==> src/rtl/seq_det_ctrl.sv <==
// Programmable serial-pattern detection controller: holds pattern/length/overlap
// configuration, runs a detection window over gated serial bits and counts matches.
module seq_det_ctrl #(
  parameter int unsigned PAT_W = 8,
  parameter int unsigned CNT_W = 8,
  parameter int unsigned WIN_W = 16
) (
  input  logic             clk,
  input  logic             rst,
  input  logic             cfg_we,
  input  logic [PAT_W-1:0] cfg_pat,
  input  logic [3:0]       cfg_len,
  input  logic             cfg_ovl,
  input  logic [WIN_W-1:0] cfg_win,
  input  logic [CNT_W-1:0] cfg_thr,
  input  logic             start,
  input  logic             abort,
  input  logic             x_valid,
  input  logic             x,
  output logic             busy,
  output logic             match,
  output logic             done,
  output logic             hit,
  output logic [CNT_W-1:0] match_cnt
);

  localparam int unsigned   FW       = $clog2(PAT_W + 1);
  localparam logic [FW-1:0] FILL_MAX = FW'(PAT_W);
  localparam logic [3:0]    LEN_MAX  = 4'(PAT_W);

  typedef enum logic [1:0] {S_IDLE, S_RUN, S_DONE} state_t;

  state_t           state_q, state_d;
  logic [PAT_W-1:0] pat_q, pat_d;
  logic [3:0]       len_q, len_d;
  logic             ovl_q, ovl_d;
  logic [WIN_W-1:0] win_q, win_d;
  logic [CNT_W-1:0] thr_q, thr_d;
  logic [PAT_W-1:0] hist_q, hist_d;
  logic [FW-1:0]    fill_q, fill_d;
  logic [WIN_W-1:0] bitcnt_q, bitcnt_d;
  logic [CNT_W-1:0] cnt_q, cnt_d;
  logic             hit_q, hit_d;
  logic             match_q, match_d;

  logic [3:0]       len_w;
  logic [PAT_W-1:0] shifted;
  logic [PAT_W-1:0] mask;
  logic [4:0]       fill_p1;
  logic             pat_hit;
  logic [FW-1:0]    fill_inc;
  logic [CNT_W-1:0] cnt_inc;
  logic             win_end;

  // Length is clamped once at write time so the datapath only sees 1..PAT_W.
  always_comb begin
    len_w = cfg_len;
    if (cfg_len == 4'd0) begin
      len_w = 4'd1;
    end else if (cfg_len > LEN_MAX) begin
      len_w = LEN_MAX;
    end
  end

  always_comb begin
    shifted = {hist_q[PAT_W-2:0], x};
    mask    = '0;
    for (int unsigned i = 0; i < PAT_W; i++) begin
      mask[i] = (i < 32'(len_q));
    end
    fill_p1  = 5'(fill_q) + 5'd1;
    pat_hit  = (fill_p1 >= {1'b0, len_q}) && (((shifted ^ pat_q) & mask) == '0);
    fill_inc = (fill_q == FILL_MAX) ? fill_q : fill_q + FW'(1);
    cnt_inc  = (cnt_q == '1) ? cnt_q : cnt_q + CNT_W'(1);
    win_end  = (win_q != '0) && ((bitcnt_q + WIN_W'(1)) == win_q);
  end

  always_comb begin
    state_d  = state_q;
    pat_d    = pat_q;
    len_d    = len_q;
    ovl_d    = ovl_q;
    win_d    = win_q;
    thr_d    = thr_q;
    hist_d   = hist_q;
    fill_d   = fill_q;
    bitcnt_d = bitcnt_q;
    cnt_d    = cnt_q;
    hit_d    = hit_q;
    match_d  = 1'b0;
    unique case (state_q)
      S_IDLE: begin
        if (cfg_we) begin
          pat_d = cfg_pat;
          len_d = len_w;
          ovl_d = cfg_ovl;
          win_d = cfg_win;
          thr_d = cfg_thr;
        end
        if (start) begin
          state_d  = S_RUN;
          hist_d   = '0;
          fill_d   = '0;
          bitcnt_d = '0;
          cnt_d    = '0;
          hit_d    = 1'b0;
        end
      end
      S_RUN: begin
        if (abort) begin
          state_d = S_IDLE;
        end else if (x_valid) begin
          hist_d   = shifted;
          bitcnt_d = bitcnt_q + WIN_W'(1);
          fill_d   = fill_inc;
          if (pat_hit) begin
            match_d = 1'b1;
            cnt_d   = cnt_inc;
            if ((thr_q != '0) && (cnt_inc == thr_q)) begin
              hit_d = 1'b1;
            end
            if (!ovl_q) begin
              fill_d = '0;
            end
          end
          if (win_end) begin
            state_d = S_DONE;
          end
        end
      end
      S_DONE: begin
        state_d = S_IDLE;
      end
      default: begin
        state_d = S_IDLE;
      end
    endcase
  end

  always_ff @(posedge clk) begin
    if (rst) begin
      state_q  <= S_IDLE;
      pat_q    <= '0;
      len_q    <= 4'd1;
      ovl_q    <= 1'b0;
      win_q    <= '0;
      thr_q    <= '0;
      hist_q   <= '0;
      fill_q   <= '0;
      bitcnt_q <= '0;
      cnt_q    <= '0;
      hit_q    <= 1'b0;
      match_q  <= 1'b0;
    end else begin
      state_q  <= state_d;
      pat_q    <= pat_d;
      len_q    <= len_d;
      ovl_q    <= ovl_d;
      win_q    <= win_d;
      thr_q    <= thr_d;
      hist_q   <= hist_d;
      fill_q   <= fill_d;
      bitcnt_q <= bitcnt_d;
      cnt_q    <= cnt_d;
      hit_q    <= hit_d;
      match_q  <= match_d;
    end
  end

  assign busy      = (state_q != S_IDLE);
  assign done      = (state_q == S_DONE);
  assign match     = match_q;
  assign hit       = hit_q;
  assign match_cnt = cnt_q;

endmodule

==> config.mk <==
export PLATFORM = ihp-sg13g2
export DESIGN_NAME = seq_det_ctrl
export DESIGN_NICKNAME = d
export VERILOG_FILES = /design/src/rtl/seq_det_ctrl.sv
export SDC_FILE = /design/constraint.sdc
export NUM_CORES = 1
export LEC_CHECK = 0
export BUFFER_PORTS_ARGS = -buffer_cell sg13g2_buf_2
export CAP_MARGIN = 20
export CORE_MARGIN = 20
export CORE_UTILIZATION = 50
export DETAILED_ROUTE_END_ITERATION = 8
export PLACE_DENSITY = 0.71
export SETUP_SLACK_MARGIN = 0.5
export SYNTH_ARGS = -nofsm -noshare
export SYNTH_HDL_FRONTEND = slang
export SYNTH_SLANG_ARGS = --single-unit
==> constraint.sdc <==
create_clock -name clk -period 2.5 [get_ports clk]
set_clock_uncertainty 0.1 [all_clocks]
set_input_delay 0.125 -clock clk [delete_from_list [all_inputs] [get_ports clk]]
set_output_delay 0.125 -clock clk [all_outputs]
set_load 0.02 [all_outputs]
After elaboration in Yosys (flattened, before gate mapping)
Cells that the tools add are included.

word-level totals
  memories kept = 0
  bits in registers = 76
  input bits = 44
  RAM bits = 0
  bits in read-only memories = 0
  bits in latches = 0
  logic and storage cells = 93
  output and inout port bits = 12

cells by class
  div/mod/pow operators = 0
  reduce and logical (&&, ||, !) cells = 16
  add/sub/neg operators = 4
  multiplexer cells = 34
  shifts and indexed selects = 0
  equal/unequal tests = 13
  magnitude comparators = 10
  $mul = 0
  bitwise operators = 4

operators by type and width
  cell                                                                  number
  16-bit 2-to-1 mux                                                     3
  8-bit 2-to-1 mux                                                      5
  4-bit 2-to-1 mux                                                      8
  16-bit one-hot mux with 2 select lines                                1
  16-bit by 1-bit adder with 16-bit output (second input constant)      1
  16-bit equality test                                                  1
  3-bit by 4-bit < comparator with 1-bit output (first input constant)  4
  8-bit one-hot mux with 2 select lines                                 1
  16-bit nonzero test                                                   1
  7-bit 2-to-1 mux                                                      2
  7-bit one-hot mux with 2 select lines                                 1
  2-bit != test (second input constant)                                 5
  8-bit by 1-bit adder with 8-bit output (second input constant)        1
  8-bit bitwise AND                                                     1
  8-bit equality test                                                   1
  8-bit equality test (second input constant)                           1
  8-bit logical NOT                                                     1
  1-bit by 4-bit < comparator with 1-bit output (first input constant)  2
  2-bit by 4-bit < comparator with 1-bit output (first input constant)  2
  2-bit 2-to-1 mux                                                      4
  4-bit one-hot mux with 2 select lines                                 1
  8-bit nonzero test                                                    1
  8-bit bitwise XOR                                                     1
  1-bit 2-to-1 mux                                                      6
  21 further kinds                                                      26

Depth between registers and ports, before layout
Gate-level depths: netlist (run 1).

  depth in word-level cells = 9
  gate-level depth with buffers = 10
  depth with buffers taken out = 7

Least setup slack after synthesis (run 1)
No wires, ideal clock.

  kind = register to register
  from = register cnt_q[0] (netlist: match_cnt[0])
  to = register hit_q (netlist: hit)
  stages on the path, launching flop included = 10
  required time = 2.272 ns
  arrival time = 1.241 ns
  path buffers = 2
  library setup time = 0.128 ns
  clock period less this slack = 1.468 ns
  setup slack = 1.032 ns
  path through = dfrbpq_1 buf_1 and4_1 buf_1 xnor2_1 a21oi_1 o21ai_1 and4_1 nand3b_1 o21ai_1

on the way
  longest elaborated chain between the ends = 6
  elaborated cells on any way between the ends = 7
  classes of those cells = add/sub: 1; eq/ne: 3; mux: 1; reduce/logical: 2

RTL lines
  item                                                                                  line  RTL
  start: declaration                                                                    42    logic [CNT_W-1:0] cnt_q, cnt_d;
  start signal: assignment                                                              164   cnt_q <= cnt_d;
  8-bit by 1-bit adder with 8-bit output / 8-bit equality test (equally long branches)  74    cnt_inc = (cnt_q == '1) ? cnt_q : cnt_q + CNT_W'(1);
  8-bit 2-to-1 mux *                                                                    74
  8-bit equality test *                                                                 119   if ((thr_q != '0) && (cnt_inc == thr_q)) begin
  1-bit logical AND *                                                                   119
  2-bit != test (no source line) *                                                      n/a
  6-bit AND reduction (no source line) *                                                n/a
  end signal: assignment                                                                165   hit_q <= hit_d;
  end: declaration                                                                      43    logic hit_q, hit_d;

Mark *: on every way between the ends. The rest lies on a longest branch, timed or not.
A chain may end at the register's enable or synchronous reset.

Final worst setup path (run 1)
  from = register fill_q[2]
  to = register cnt_q[5] (netlist: match_cnt[5])

on the way
  longest elaborated chain between the ends = 5

RTL lines
  item                                                          line  RTL
  start: declaration                                            40    logic [FW-1:0] fill_q, fill_d;
  start signal: assignment                                      162   fill_q <= fill_d;
  4-bit by 1-bit adder with 5-bit output                        71    fill_p1 = 5'(fill_q) + 5'd1;
  5-bit by 4-bit greater-or-equal comparator with 1-bit output  72    pat_hit = (fill_p1 >= {1'b0, len_q}) && (((shifted ^ pat_q) & mask) == '0);
  1-bit logical AND                                             72
  2-bit != test (no source line)                                n/a
  5-bit AND reduction (no source line)                          n/a

No other way between the ends.

==> key figures, run 1 <==
Clock tree
  – TritonCTS clock tree: built
  – Reg clk slew, reported paths: 0.04 ns
  – Clk Latency, worst-skew pair: 0.34 ns
  – CTS-repair resized insts: 0
  – Root buf cell: buf_4
  – H-tree levels: 4
  – Clk buf depth: 2
  – CTS sink count: 76
  – CTS Buf Count: 17

Placement
  – Port Buffers: 55
  – Gpl congestion: 0.517
  – Placed Instances: 708
  – Pre-CTS WS: 0.601 ns
  – Hpwl dp: 12,900 um
  – Placed inst area: 9390 sq um

Drt
  – DRT Metal2 WL: 8800 um
  – # DRC: 0
  – WL Metal4: 426 um
  – Routed WL per cell: approximately 22 um
  – Vias/cell: 5.68
  – Routed via count: approximately 4,400
  – WL Metal3: about 7700 um
  – DR pass1 iterations: 4
  – Starting DRC count in detailed routing: 210
  – Detailed Route WL: 16,900 um
  – Number of nets still failing antenna checks after routing: 0

Flow run
  – Maxcap violations: 0

Final layout
  – Synth-to-Final Area Change: 22.7%
  – Most frequent cells in the layout: 102 x nand2_1, 83 x a21oi_1, 76 x dfrbpq_1, 76 x tiehi, 56 x buf_2
  – Area occupied by multi-input gates: 4220 sq um
  – Register area: roughly 3700 sq um
  – Most common cell after layout, fill and taps aside: nand2_1
  – Ratio of cells with drive above 1 in the final layout: approximately 10%
  – Number of nets in the finished design: 816
  – Layout Cells excl Fill: 774
  – Design Area, Final: 10,500 sq um
  – Antenna diode count: 0
  – Filler Cell Count: 858

STA
  – TNS Setup: 0 ns
  – Fin crit period: about 1.9 ns
  – Worst-Margin Slew: between 0.3 and 0.4 ns
  – Pins over their fanout limit: 1
  – Relative slew margins: around 87%
  – # setup viols final: 0
  – Final setup margin: between 0.6 and 0.7 ns
  – Final period util: 74.1%
  – Pins Over Slew Limit: 0
  – Endpoints failing hold: 0
  – Max Clk Rate: 539 MHz
  – RSZ-0062 raised after global routing: no

Floorplanning
  – IO Count: 56
  – Starting Density: a little over half
  – Die Wd: 171 um
  – Core Area: 16,300 sq um
  – Row count: 33
  – Die ar.: 29,200 sq um
  – Die H: roughly 170 um
  – Tapcell count: 0

Global route
  – Largest net degree at the start of global routing: 17
  – Overall routing resource usage: 8.08%
  – Vias in the first global route: 4,448
  – Total gr overflow: 0
  – Global-route wire length before repair: 27,300 um
  – Initial antenna violation count: 0

Synthesis
  – Post-synth cell types: 35
  – Post-Synthesis Cells: 588
  – Part of the Yosys area used for sequential elements: 43.5%
  – Post-Syn Area: 8560 sq um
  – Syn avg cell area: approximately 15 sq um
  – Synthesized flop and latch total: 76
  – YS warnings: 1

Worst hold path
  – Worst Hold Path EP: win_q[0]
  – Hold Path Stages: 4
  – Hold WC Path Type: in2reg
  – Worst hold start: cfg_we

Outcome
  – Failing checks: max-fanout violations
  – Run status: finished, violations left

Setup path
  – Crit Path Max Fanout: 7
  – Arrival @ worst endpoint: 1.97 ns
  – Reg-to-Reg Start: fill_q[2]
  – R2R setup slack: between 0.6 and 0.7 ns
  – CP required: around 2.6 ns
  – CP Cell Sequence: nand3_1 > o21ai_1 > nor4_1 > nor3_1 > nand3_1 > buf_2 > buf_1 > nor3_1 > mux2_1
  – Buf+Inv Stages, Crit Path: 2
  – Crit end category: register
  – Crit Path Category: reg2reg
  – Crit-path leading delay family: simple AND/OR/NAND/NOR gates
  – R2r endpoint: match_cnt[5]
  – Cell depth of the worst flop-to-flop path: 9
  – CP max stage delay: 0.25 ns
  – Slowest CP cell: dfrbpq_1
  – CP startpoint kind: register

Power
  – Post-layout power: 2.80 mW
  – VDD IR-drop max: around 3.9 mV
  – PD cells: 266 nW/um^2
  – P_leak: 414 nW
==> registers in the layout (all words and copies together), names as in the netlist <==
signal and count:
bitcnt_q 16, fill_q 4, hist_q 7, hit 1, len_q 4, match 1
match_cnt 8, ovl_q 1, pat_q 8, state_q 2, thr_q 8, win_q 16
==> metal layers <==
| metal | up-vias | part of all wire [%] | global-route usage (%) |
|---|---|---|---|
| Metal4 | 5 | 2.5 | 0 |
| Metal3 | 91 | 45 | 13.0 |
| Metal2 | 1945 | 52 | 20.2 |
| Metal5 | - | 0.18 | 0 |
| Metal1 | 2356 | - | - |
==> per-stage QoR <==
step / util [%] / hold WS (ns)
floorplan: - / 0.107
global placement: 57.6 / 0.181
detailed placement: 57.6 / 0.178
CTS: 64.3 / 0.0714
global route: 64.5 / 0.0830
finish: 64.5 / 0.0652
==> synth_stat cells, drive strengths merged <==
cell | n | area (sq um)
and4 | 3 | 43.5
a221oi | 2 | 29.0
nor2 | 30 | 218
or2 | 6 | 56.2
nand2 | 102 | 740
a22oi | 6 | 65.1
or3 | 2 | 25.4
tiehi | 1 | 7.26
a21o | 5 | 63.5
nor3 | 23 | 216
nor4 | 11 | 131
nand3b | 11 | 140
dfrbpq | 76 | 3720
mux2 | 8 | 145
nand2b | 20 | 181
nor2b | 14 | 127
and3 | 2 | 25.4
inv | 18 | 98.0
mux4 | 1 | 38.1
or4 | 4 | 59.9
buf | 50 | 508
xnor2 | 17 | 247
xor2 | 10 | 145
and2 | 8 | 72.6
a21oi | 83 | 753
o21ai | 42 | 381
nand4 | 12 | 131
nand3 | 21 | 191
==> power breakdown <==
part | internal (mW) | switching [mW]
clock | 0.487 | 0.329
combinational | 0.125 | 0.142
sequential | 1.69 | 0.0244
total | 2.30 | 0.496
==> worst min-delay path, delay by kind of cell <==
kind / cells / cell delay [ns]
and+or+nand+nor: 2 / 0.22
buffers and inverters: 1 / 0.06
AOI/OAI and AO/OA: 1 / 0.05
==> cell families after synthesis <==
logic type | share of synthesized area (%)
mux | 2.14
buf+inv | 7.08
flops | 43.5
compound gates | 15.1
simple gates | 27.5
other cells | 0.0848
xor+xnor | 4.58
==> worst max-delay path by stage <==
stage	start	endpoint	slack [ns]	cells past startpoint
4_1_cts	fill_q[2]	match_cnt[5]	0.58	8
3_5_place_dp	fill_q[2]	match_cnt[5]	0.60	8
3_3_place_gp	hist_q[3]	match_cnt[5]	0.76	8
2_1_floorplan	match_cnt[0]	hit	1.03	9
5_1_grt	fill_q[2]	match_cnt[5]	0.52	9
6_report	fill_q[2]	match_cnt[5]	0.65	9
==> final cells by class <==
type / count / area share (%)
timing repair buffer: 140 / 14.2
inverter: 18 / 0.933
clock buffer: 17 / 3.73
tie: 76 / 5.25
multi-input combinational: 443 / 40.2
clock inverter: 4 / 0.207
sequential: 76 / 35.5
==> what timing repair did <==
| item | in CTS | in global routing |
|---|---|---|
| setup endpoints to repair | 0 | 3 |
| endpoints found under the hold margin | 44 | 0 |
| hold buffers | 41 | 0 |
| setup buffers | 0 | 4 |
(Power assumes the default switching activity.)
==> run 2, diff against run 1 <==
Settings changed: PLACE_DENSITY 0.71 to 0.74.
Clock period 2.5 ns to 1.5 ns, I/O delays scaled along.
==> run 2 against run 1 <==
- sequential share of layout area shrank 6.9 points
- first-iteration DRC count grew 97%
- via count grew 21%
- die area is the same
- final area grew 25%
- highest routed layer unchanged
- global-route usage grew 1.8 points
- clock power grew 73%
- critical path type unchanged
- the flow finishes with violations (max-fanout violations, negative setup slack)
- critical endpoint is now match_cnt[2]
- sequential cell count is the same
==> key figures, run 2 (synthesized netlist as in run 1, its figures left out) <==
Outcome
  – Run status: finished, violations left
  – Failing checks: max-fanout violations, negative setup slack

Final layout
  – Area occupied by multi-input gates: 4930 sq um
  – Utilization after layout: 80.4%
  – Synth-to-Final Area Change: 53.0%
  – Filler Cell Count: 573
  – Number of nets in the finished design: between 900 and 1,000
  – Ratio of cells with drive above 1 in the final layout: 35.5%
  – Most frequent cells in the layout: 79 x buf_2, 76 x tiehi, 73 x buf_1, 68 x dfrbpq_1, 66 x nand2_2
  – Register area: 3740 sq um
  – Antenna diode count: 0
  – Most common cell after layout, fill and taps aside: buf_2
  – Top Registers: bitcnt_q x16, win_q x16

Placement
  – Port Buffers: between 50 and 60
  – Hpwl dp: 13,500 um
  – Gpl congestion: 0.508

Setup path
  – Crit Path Max Fanout: 7
  – CP Cell Sequence: xor2_1 > buf_4 > nor4_2 > nor3_1 > a221oi_1 > nand3_1 > buf_2 > buf_4 > nor2_2 > mux2_1
  – Crit end category: register
  – Slowest CP cell: a221oi_1
  – Buf+Inv Stages, Crit Path: 3
  – CP startpoint kind: register
  – CP required: between 1.5 and 2 ns
  – Crit-path leading delay family: simple AND/OR/NAND/NOR gates
  – Crit Path Category: reg2reg
  – Arrival @ worst endpoint: 1.71 ns
  – Crit path top cell by count: buf_4
  – CP max stage delay: 0.20 ns

Global route
  – Vias in the first global route: 4,948
  – Largest net degree at the start of global routing: 17
  – Global-route wire length before repair: 33,000 um
  – Total gr overflow: 0
  – Overall routing resource usage: about a tenth
  – Initial antenna violation count: 0

Drt
  – Routed via count: 5,332
  – DRT Metal2 WL: 12,200 um
  – # DRC: 0
  – Starting DRC count in detailed routing: 414
  – Number of nets still failing antenna checks after routing: 0
  – Vias/cell: between 6 and 7
  – DR pass1 iterations: 4
  – Detailed Route WL: 23,200 um
  – WL Metal3: between 8000 and 9000 um
  – WL Metal4: 1980 um
  – Routed WL per cell: 26.4 um

STA
  – RSZ-0062 raised after global routing: yes
  – Fin crit period: 1.59 ns
  – Final setup margin: -0.0946 ns
  – Pins Over Slew Limit: 0
  – Worst-Margin Slew: 0.274 ns
  – Pins over their fanout limit: 1
  – Max Clk Rate: 627 MHz
  – # setup viols final: 13
  – Min Hold Slack: a little under 0.05 ns
  – Relative slew margins: 89.1%
  – Final period util: 106%
  – Endpoints failing hold: 0

Floorplanning
  – Tapcell count: 0
  – Die ar.: 29,200 sq um
  – Starting Density: 52.6%
  – Core Area: 16,300 sq um
  – IO Count: 56
  – Die Wd: 171 um
  – Row count: 33
  – Die H: 171 um

Power
  – Seq pwr share: 56.6%
  – Switching portion of total power: 19.8%
  – PD cells: 387 nW/um^2
  – P_int: just over 4 mW
  – Clock power frac: 27.7%
  – VDD IR-drop max: 6.25 mV
  – P_leak: 334 nW
  – Comb pwr share: 15.7%
  – Net Switching: 1.00 mW

Clock tree
  – CTS sink count: 76
  – TritonCTS clock tree: built
  – CTS Buf Count: 17
  – Root buf cell: buf_4
  – Clk Latency, worst-skew pair: approximately 0.34 ns
  – Clk buf depth: 2
  – Reg clk slew, reported paths: 0.04 ns
  – H-tree levels: 4

Worst hold path
  – Hold WC Path Type: in2reg

Flow run
  – Maxcap violations: 0
## run 2: changes by cell type in the layout (fill, tap and decap cells not counted), sizes merged
| cell | change |
|---|---|
| buf | +104 |
| dlygate4sd3 | -1 |
## run 2: per-layer routing
| metal | track usage (%) | part of all wire (%) |
|---|---|---|
| Metal5 | 0 | 0.47 |
| Metal4 | 0.851 | 8.6 |
| Metal3 | 13.7 | 38 |
| Metal2 | 26.9 | 53 |
## run 2: layout make-up
type                       count  area share [%]
clock inverter                 4           0.166
tie                           76            4.21
multi-input combinational    443            37.6
inverter                      18           0.804
timing repair buffer         243            25.7
sequential                    76            28.5
clock buffer                  17            2.99
## run 2: worst register-to-register path: stages, from the launching register on
cell and delay [ns]:
dfrbpq_1 0.19, xor2_1 0.12, buf_4 0.10, nor4_2 0.11, nor3_1 0.06, a221oi_1 0.20
nand3_1 0.15, buf_2 0.13, buf_4 0.10, nor2_2 0.06, mux2_1 0.16
## run 2: path summary, 6_finish.rpt
| kind | from | to | slack (ns) | cells past startpoint |
|---|---|---|---|---|
| worst max-delay path | pat_q[4] | match_cnt[2] | -0.09 | 10 |
| worst min-delay path | cfg_we | win_q[8] | 0.05 | 5 |
| worst max register to register | pat_q[4] | match_cnt[2] | -0.09 | 10 |
| worst min register to register | hit | hit | 0.20 | 2 |
## run 2: metrics by stage
stage / power (mW) / cells / setup TNS (ns) / setup WS [ns] / area (sq um)
final: 5.06 / 877 / -0.748 / -0.0946 / 13100
after global routing: 5.20 / 877 / -2.07 / -0.175 / 13100
after CTS: 4.89 / 851 / 0 / 0.0343 / 12300
after detailed placement: 3.28 / 750 / -0.0265 / -0.0190 / 9820
after global placement: 3.27 / 750 / 0 / 0.00723 / 9820
after floorplan: 3.16 / 663 / 0 / 0.0801 / 9340
## run 2: power by group through the flow
stage	Combinational (mW)	Clock [mW]	Sequential, mW
after floorplan	0.293	0	2.87
after global placement	0.384	0	2.88
after detailed placement	0.396	0	2.89
after CTS	0.640	1.39	2.86
after global routing	0.841	1.49	2.87
final	0.793	1.41	2.87
## run 2: repair_timing
action | CTS | global route
pin swaps | 78 | 55
endpoints found under the setup margin | 78 | 78
setup buffers | 40 | 26
endpoints found under the hold margin | 50 | 0
gates resized for setup | 166 | 96
hold buffers | 40 | 0
==> run 3, diff against run 2 <==
Settings changed: BUFFER_PORTS_ARGS -buffer_cell sg13g2_buf_2 to -buffer_cell sg13g2_buf_4, PLACE_DENSITY 0.74 to 0.71.
Clock period 1.5 ns to 1.53 ns, I/O delays scaled along.
==> run 3 against run 2 <==
- via count shrank 7.1%
- sequential share of layout area grew 1.6 points
- count of clock-buffer cells in the layout is the same
- the run still ends with max-fanout violations, negative setup slack unresolved
- highest routed layer is now Metal4
- clock power shrank 5%
- non-clock buffer count shrank 25
==> key figures, run 3 (synthesized netlist as in run 1, its figures left out) <==
Outcome
  – Run status: finished, violations left
  – Failing checks: max-fanout violations, negative setup slack

STA
  – Pins Over Slew Limit: 0
  – Endpoints failing hold: 0
  – RSZ-0062 raised after global routing: yes
  – Fin crit period: 1.55 ns
  – TNS Setup: -0.0393 ns
  – Worst-Margin Slew: around 0.24 ns
  – Relative slew margins: 90.6%
  – Final setup margin: -0.0181 ns
  – Final period util: 101%
  – Pins over their fanout limit: 1
  – Max Clk Rate: 646 MHz
  – # setup viols final: 3

Worst hold path
  – Worst hold start: x_valid
  – Hold WC Path Type: in2reg

Global route
  – Overall routing resource usage: 9.08%
  – Largest net degree at the start of global routing: 17
  – Total gr overflow: 0
  – Initial antenna violation count: 0
  – Global-route wire length before repair: 30,400 um
  – Vias in the first global route: 4,868

Power
  – Net Switching: around 0.9 mW
  – Seq pwr share: 58.2%
  – PD cells: a little under 400 nW/um^2
  – Comb pwr share: 14.0%
  – VDD IR-drop max: 8.84 mV
  – P_leak: 346 nW
  – Clock power frac: 27.8%
  – Switching portion of total power: around 18%
  – Post-layout power: 4.82 mW
  – P_int: 3.93 mW

Drt
  – Routed WL per cell: between 20 and 25 um
  – WL Metal4: 1090 um
  – # DRC: 0
  – DR pass1 iterations: 4
  – Number of nets still failing antenna checks after routing: 0
  – Highest routing layer actually used: Metal4
  – Starting DRC count in detailed routing: roughly 320
  – Vias/cell: around 5.8
  – WL Metal3: 8290 um
  – Detailed Route WL: slightly below 20,000 um
  – DRT Metal2 WL: ~10,000 um
  – Routed via count: a little under 5,000

Final layout
  – Antenna diode count: 0
  – Ratio of cells with drive above 1 in the final layout: 26.1%
  – Utilization after layout: between 70% and 80%
  – Top Registers: bitcnt_q x16, win_q x16
  – Layout Cells excl Fill: 852
  – Number of nets in the finished design: 894
  – Most frequent cells in the layout: 81 x nand2_1, 76 x tiehi, 67 x dfrbpq_1, 63 x buf_4, 62 x buf_1
  – Synth-to-Final Area Change: 45.1%
  – Most common cell after layout, fill and taps aside: nand2_1

Setup path
  – Arrival @ worst endpoint: around 1.6 ns
  – CP startpoint kind: register
  – Crit Path Category: reg2reg
  – Crit Path Max Fanout: 3
  – CP required: 1.61 ns
  – CP Launch Point: bitcnt_q[5]
  – Reg-to-Reg Start: bitcnt_q[5]
  – Crit end category: register

Clock tree
  – Clk buf depth: 2
  – Root buf cell: buf_4
  – TritonCTS clock tree: built
  – Clk Latency, worst-skew pair: approximately 0.34 ns
  – CTS sink count: 76
  – H-tree levels: 4
  – Reg clk slew, reported paths: 0.03 ns
  – CTS Buf Count: 17

Floorplanning
  – IO Count: 56
  – Row count: 33
  – Die ar.: 29,200 sq um
  – Die Wd: 171 um
  – Starting Density: 52.6%
  – Core Area: 16,300 sq um
  – Tapcell count: 0
  – Die H: about 170 um

Placement
  – Hpwl dp: 13,400 um
  – Gpl congestion: 0.514
  – Port Buffers: between 50 and 60
  – Placed Instances: 744

Flow run
  – Maxcap violations: 0
run 3: cell count changes in the layout (fill, tap and decap cells not counted), moves of 3 or more:
cell,change
buf_2,-55
nand2_2,-45
nor3_2,-3
a21oi_2,-28
nand2_1,+45
buf_16,-9
nor3_1,+3
buf_4,+57
buf_8,-8
buf_1,-11
a21oi_1,+28
run 3: final cells by class:
type                    count  area, sq um
fillers                   681         3860
clock buffers              17          392
tie cells                  76          552
inverters                  18          102
flip-flops and latches     76         3740
clock inverters             4         21.8
repair buffers            218         3030
multi-input cells         443         4590
run 3: path summary, 6_finish.rpt:
check                              endpoint  slack [ns]  depth (start not counted)
worst max-delay path             state_q[1]       -0.02                          8
worst min-delay path            bitcnt_q[1]        0.07                          6
worst max register to register   state_q[1]       -0.02                          8
worst min register to register          hit        0.20                          2
run 3: per-layer routing:
| metal | track usage [%] | up-vias |
|---|---|---|
| Metal5 | 0 | - |
| Metal4 | 0.284 | 0 |
| Metal3 | 13.9 | 202 |
| Metal2 | 23.3 | 2232 |
| Metal1 | - | 2520 |
run 3: metrics by stage:
| step | setup WS [ns] | hold WS, ns | cell area (sq um) |
|---|---|---|---|
| final | -0.0181 | 0.0656 | 12400 |
| after global routing | -0.116 | 0.0442 | 12400 |
| after CTS | 0.0520 | -0.0498 | 11800 |
| after detailed placement | -0.00398 | 0.149 | 10100 |
| after global placement | -0.00433 | 0.147 | 10100 |
| after floorplan | 0.110 | 0.0579 | 9290 |
run 3: critical path, cell delays in order (launching register included):
cell and delay (ns):
dfrbpq_2 0.20, nand4_1 0.17, buf_2 0.14, buf_8 0.08, nor3_2 0.10, nand3_1 0.10
nor2b_1 0.11, or4_1 0.24, nor4_1 0.15
run 3: what timing repair did:
item / in CTS / in global routing
setup buffers: 26 / 20
hold buffers: 41 / 0
setup endpoints to repair: 76 / 80
gates resized for setup: 85 / 73
pin swaps: 34 / 45
hold endpoints to repair: 46 / 0
run 3: power by group through the flow:
stage | sequential, mW | combinational [mW] | clock (mW)
floorplan | 2.81 | 0.278 | 0
finish | 2.80 | 0.676 | 1.34
global placement | 2.82 | 0.407 | 0
global route | 2.81 | 0.730 | 1.44
CTS | 2.80 | 0.583 | 1.37
detailed placement | 2.83 | 0.415 | 0
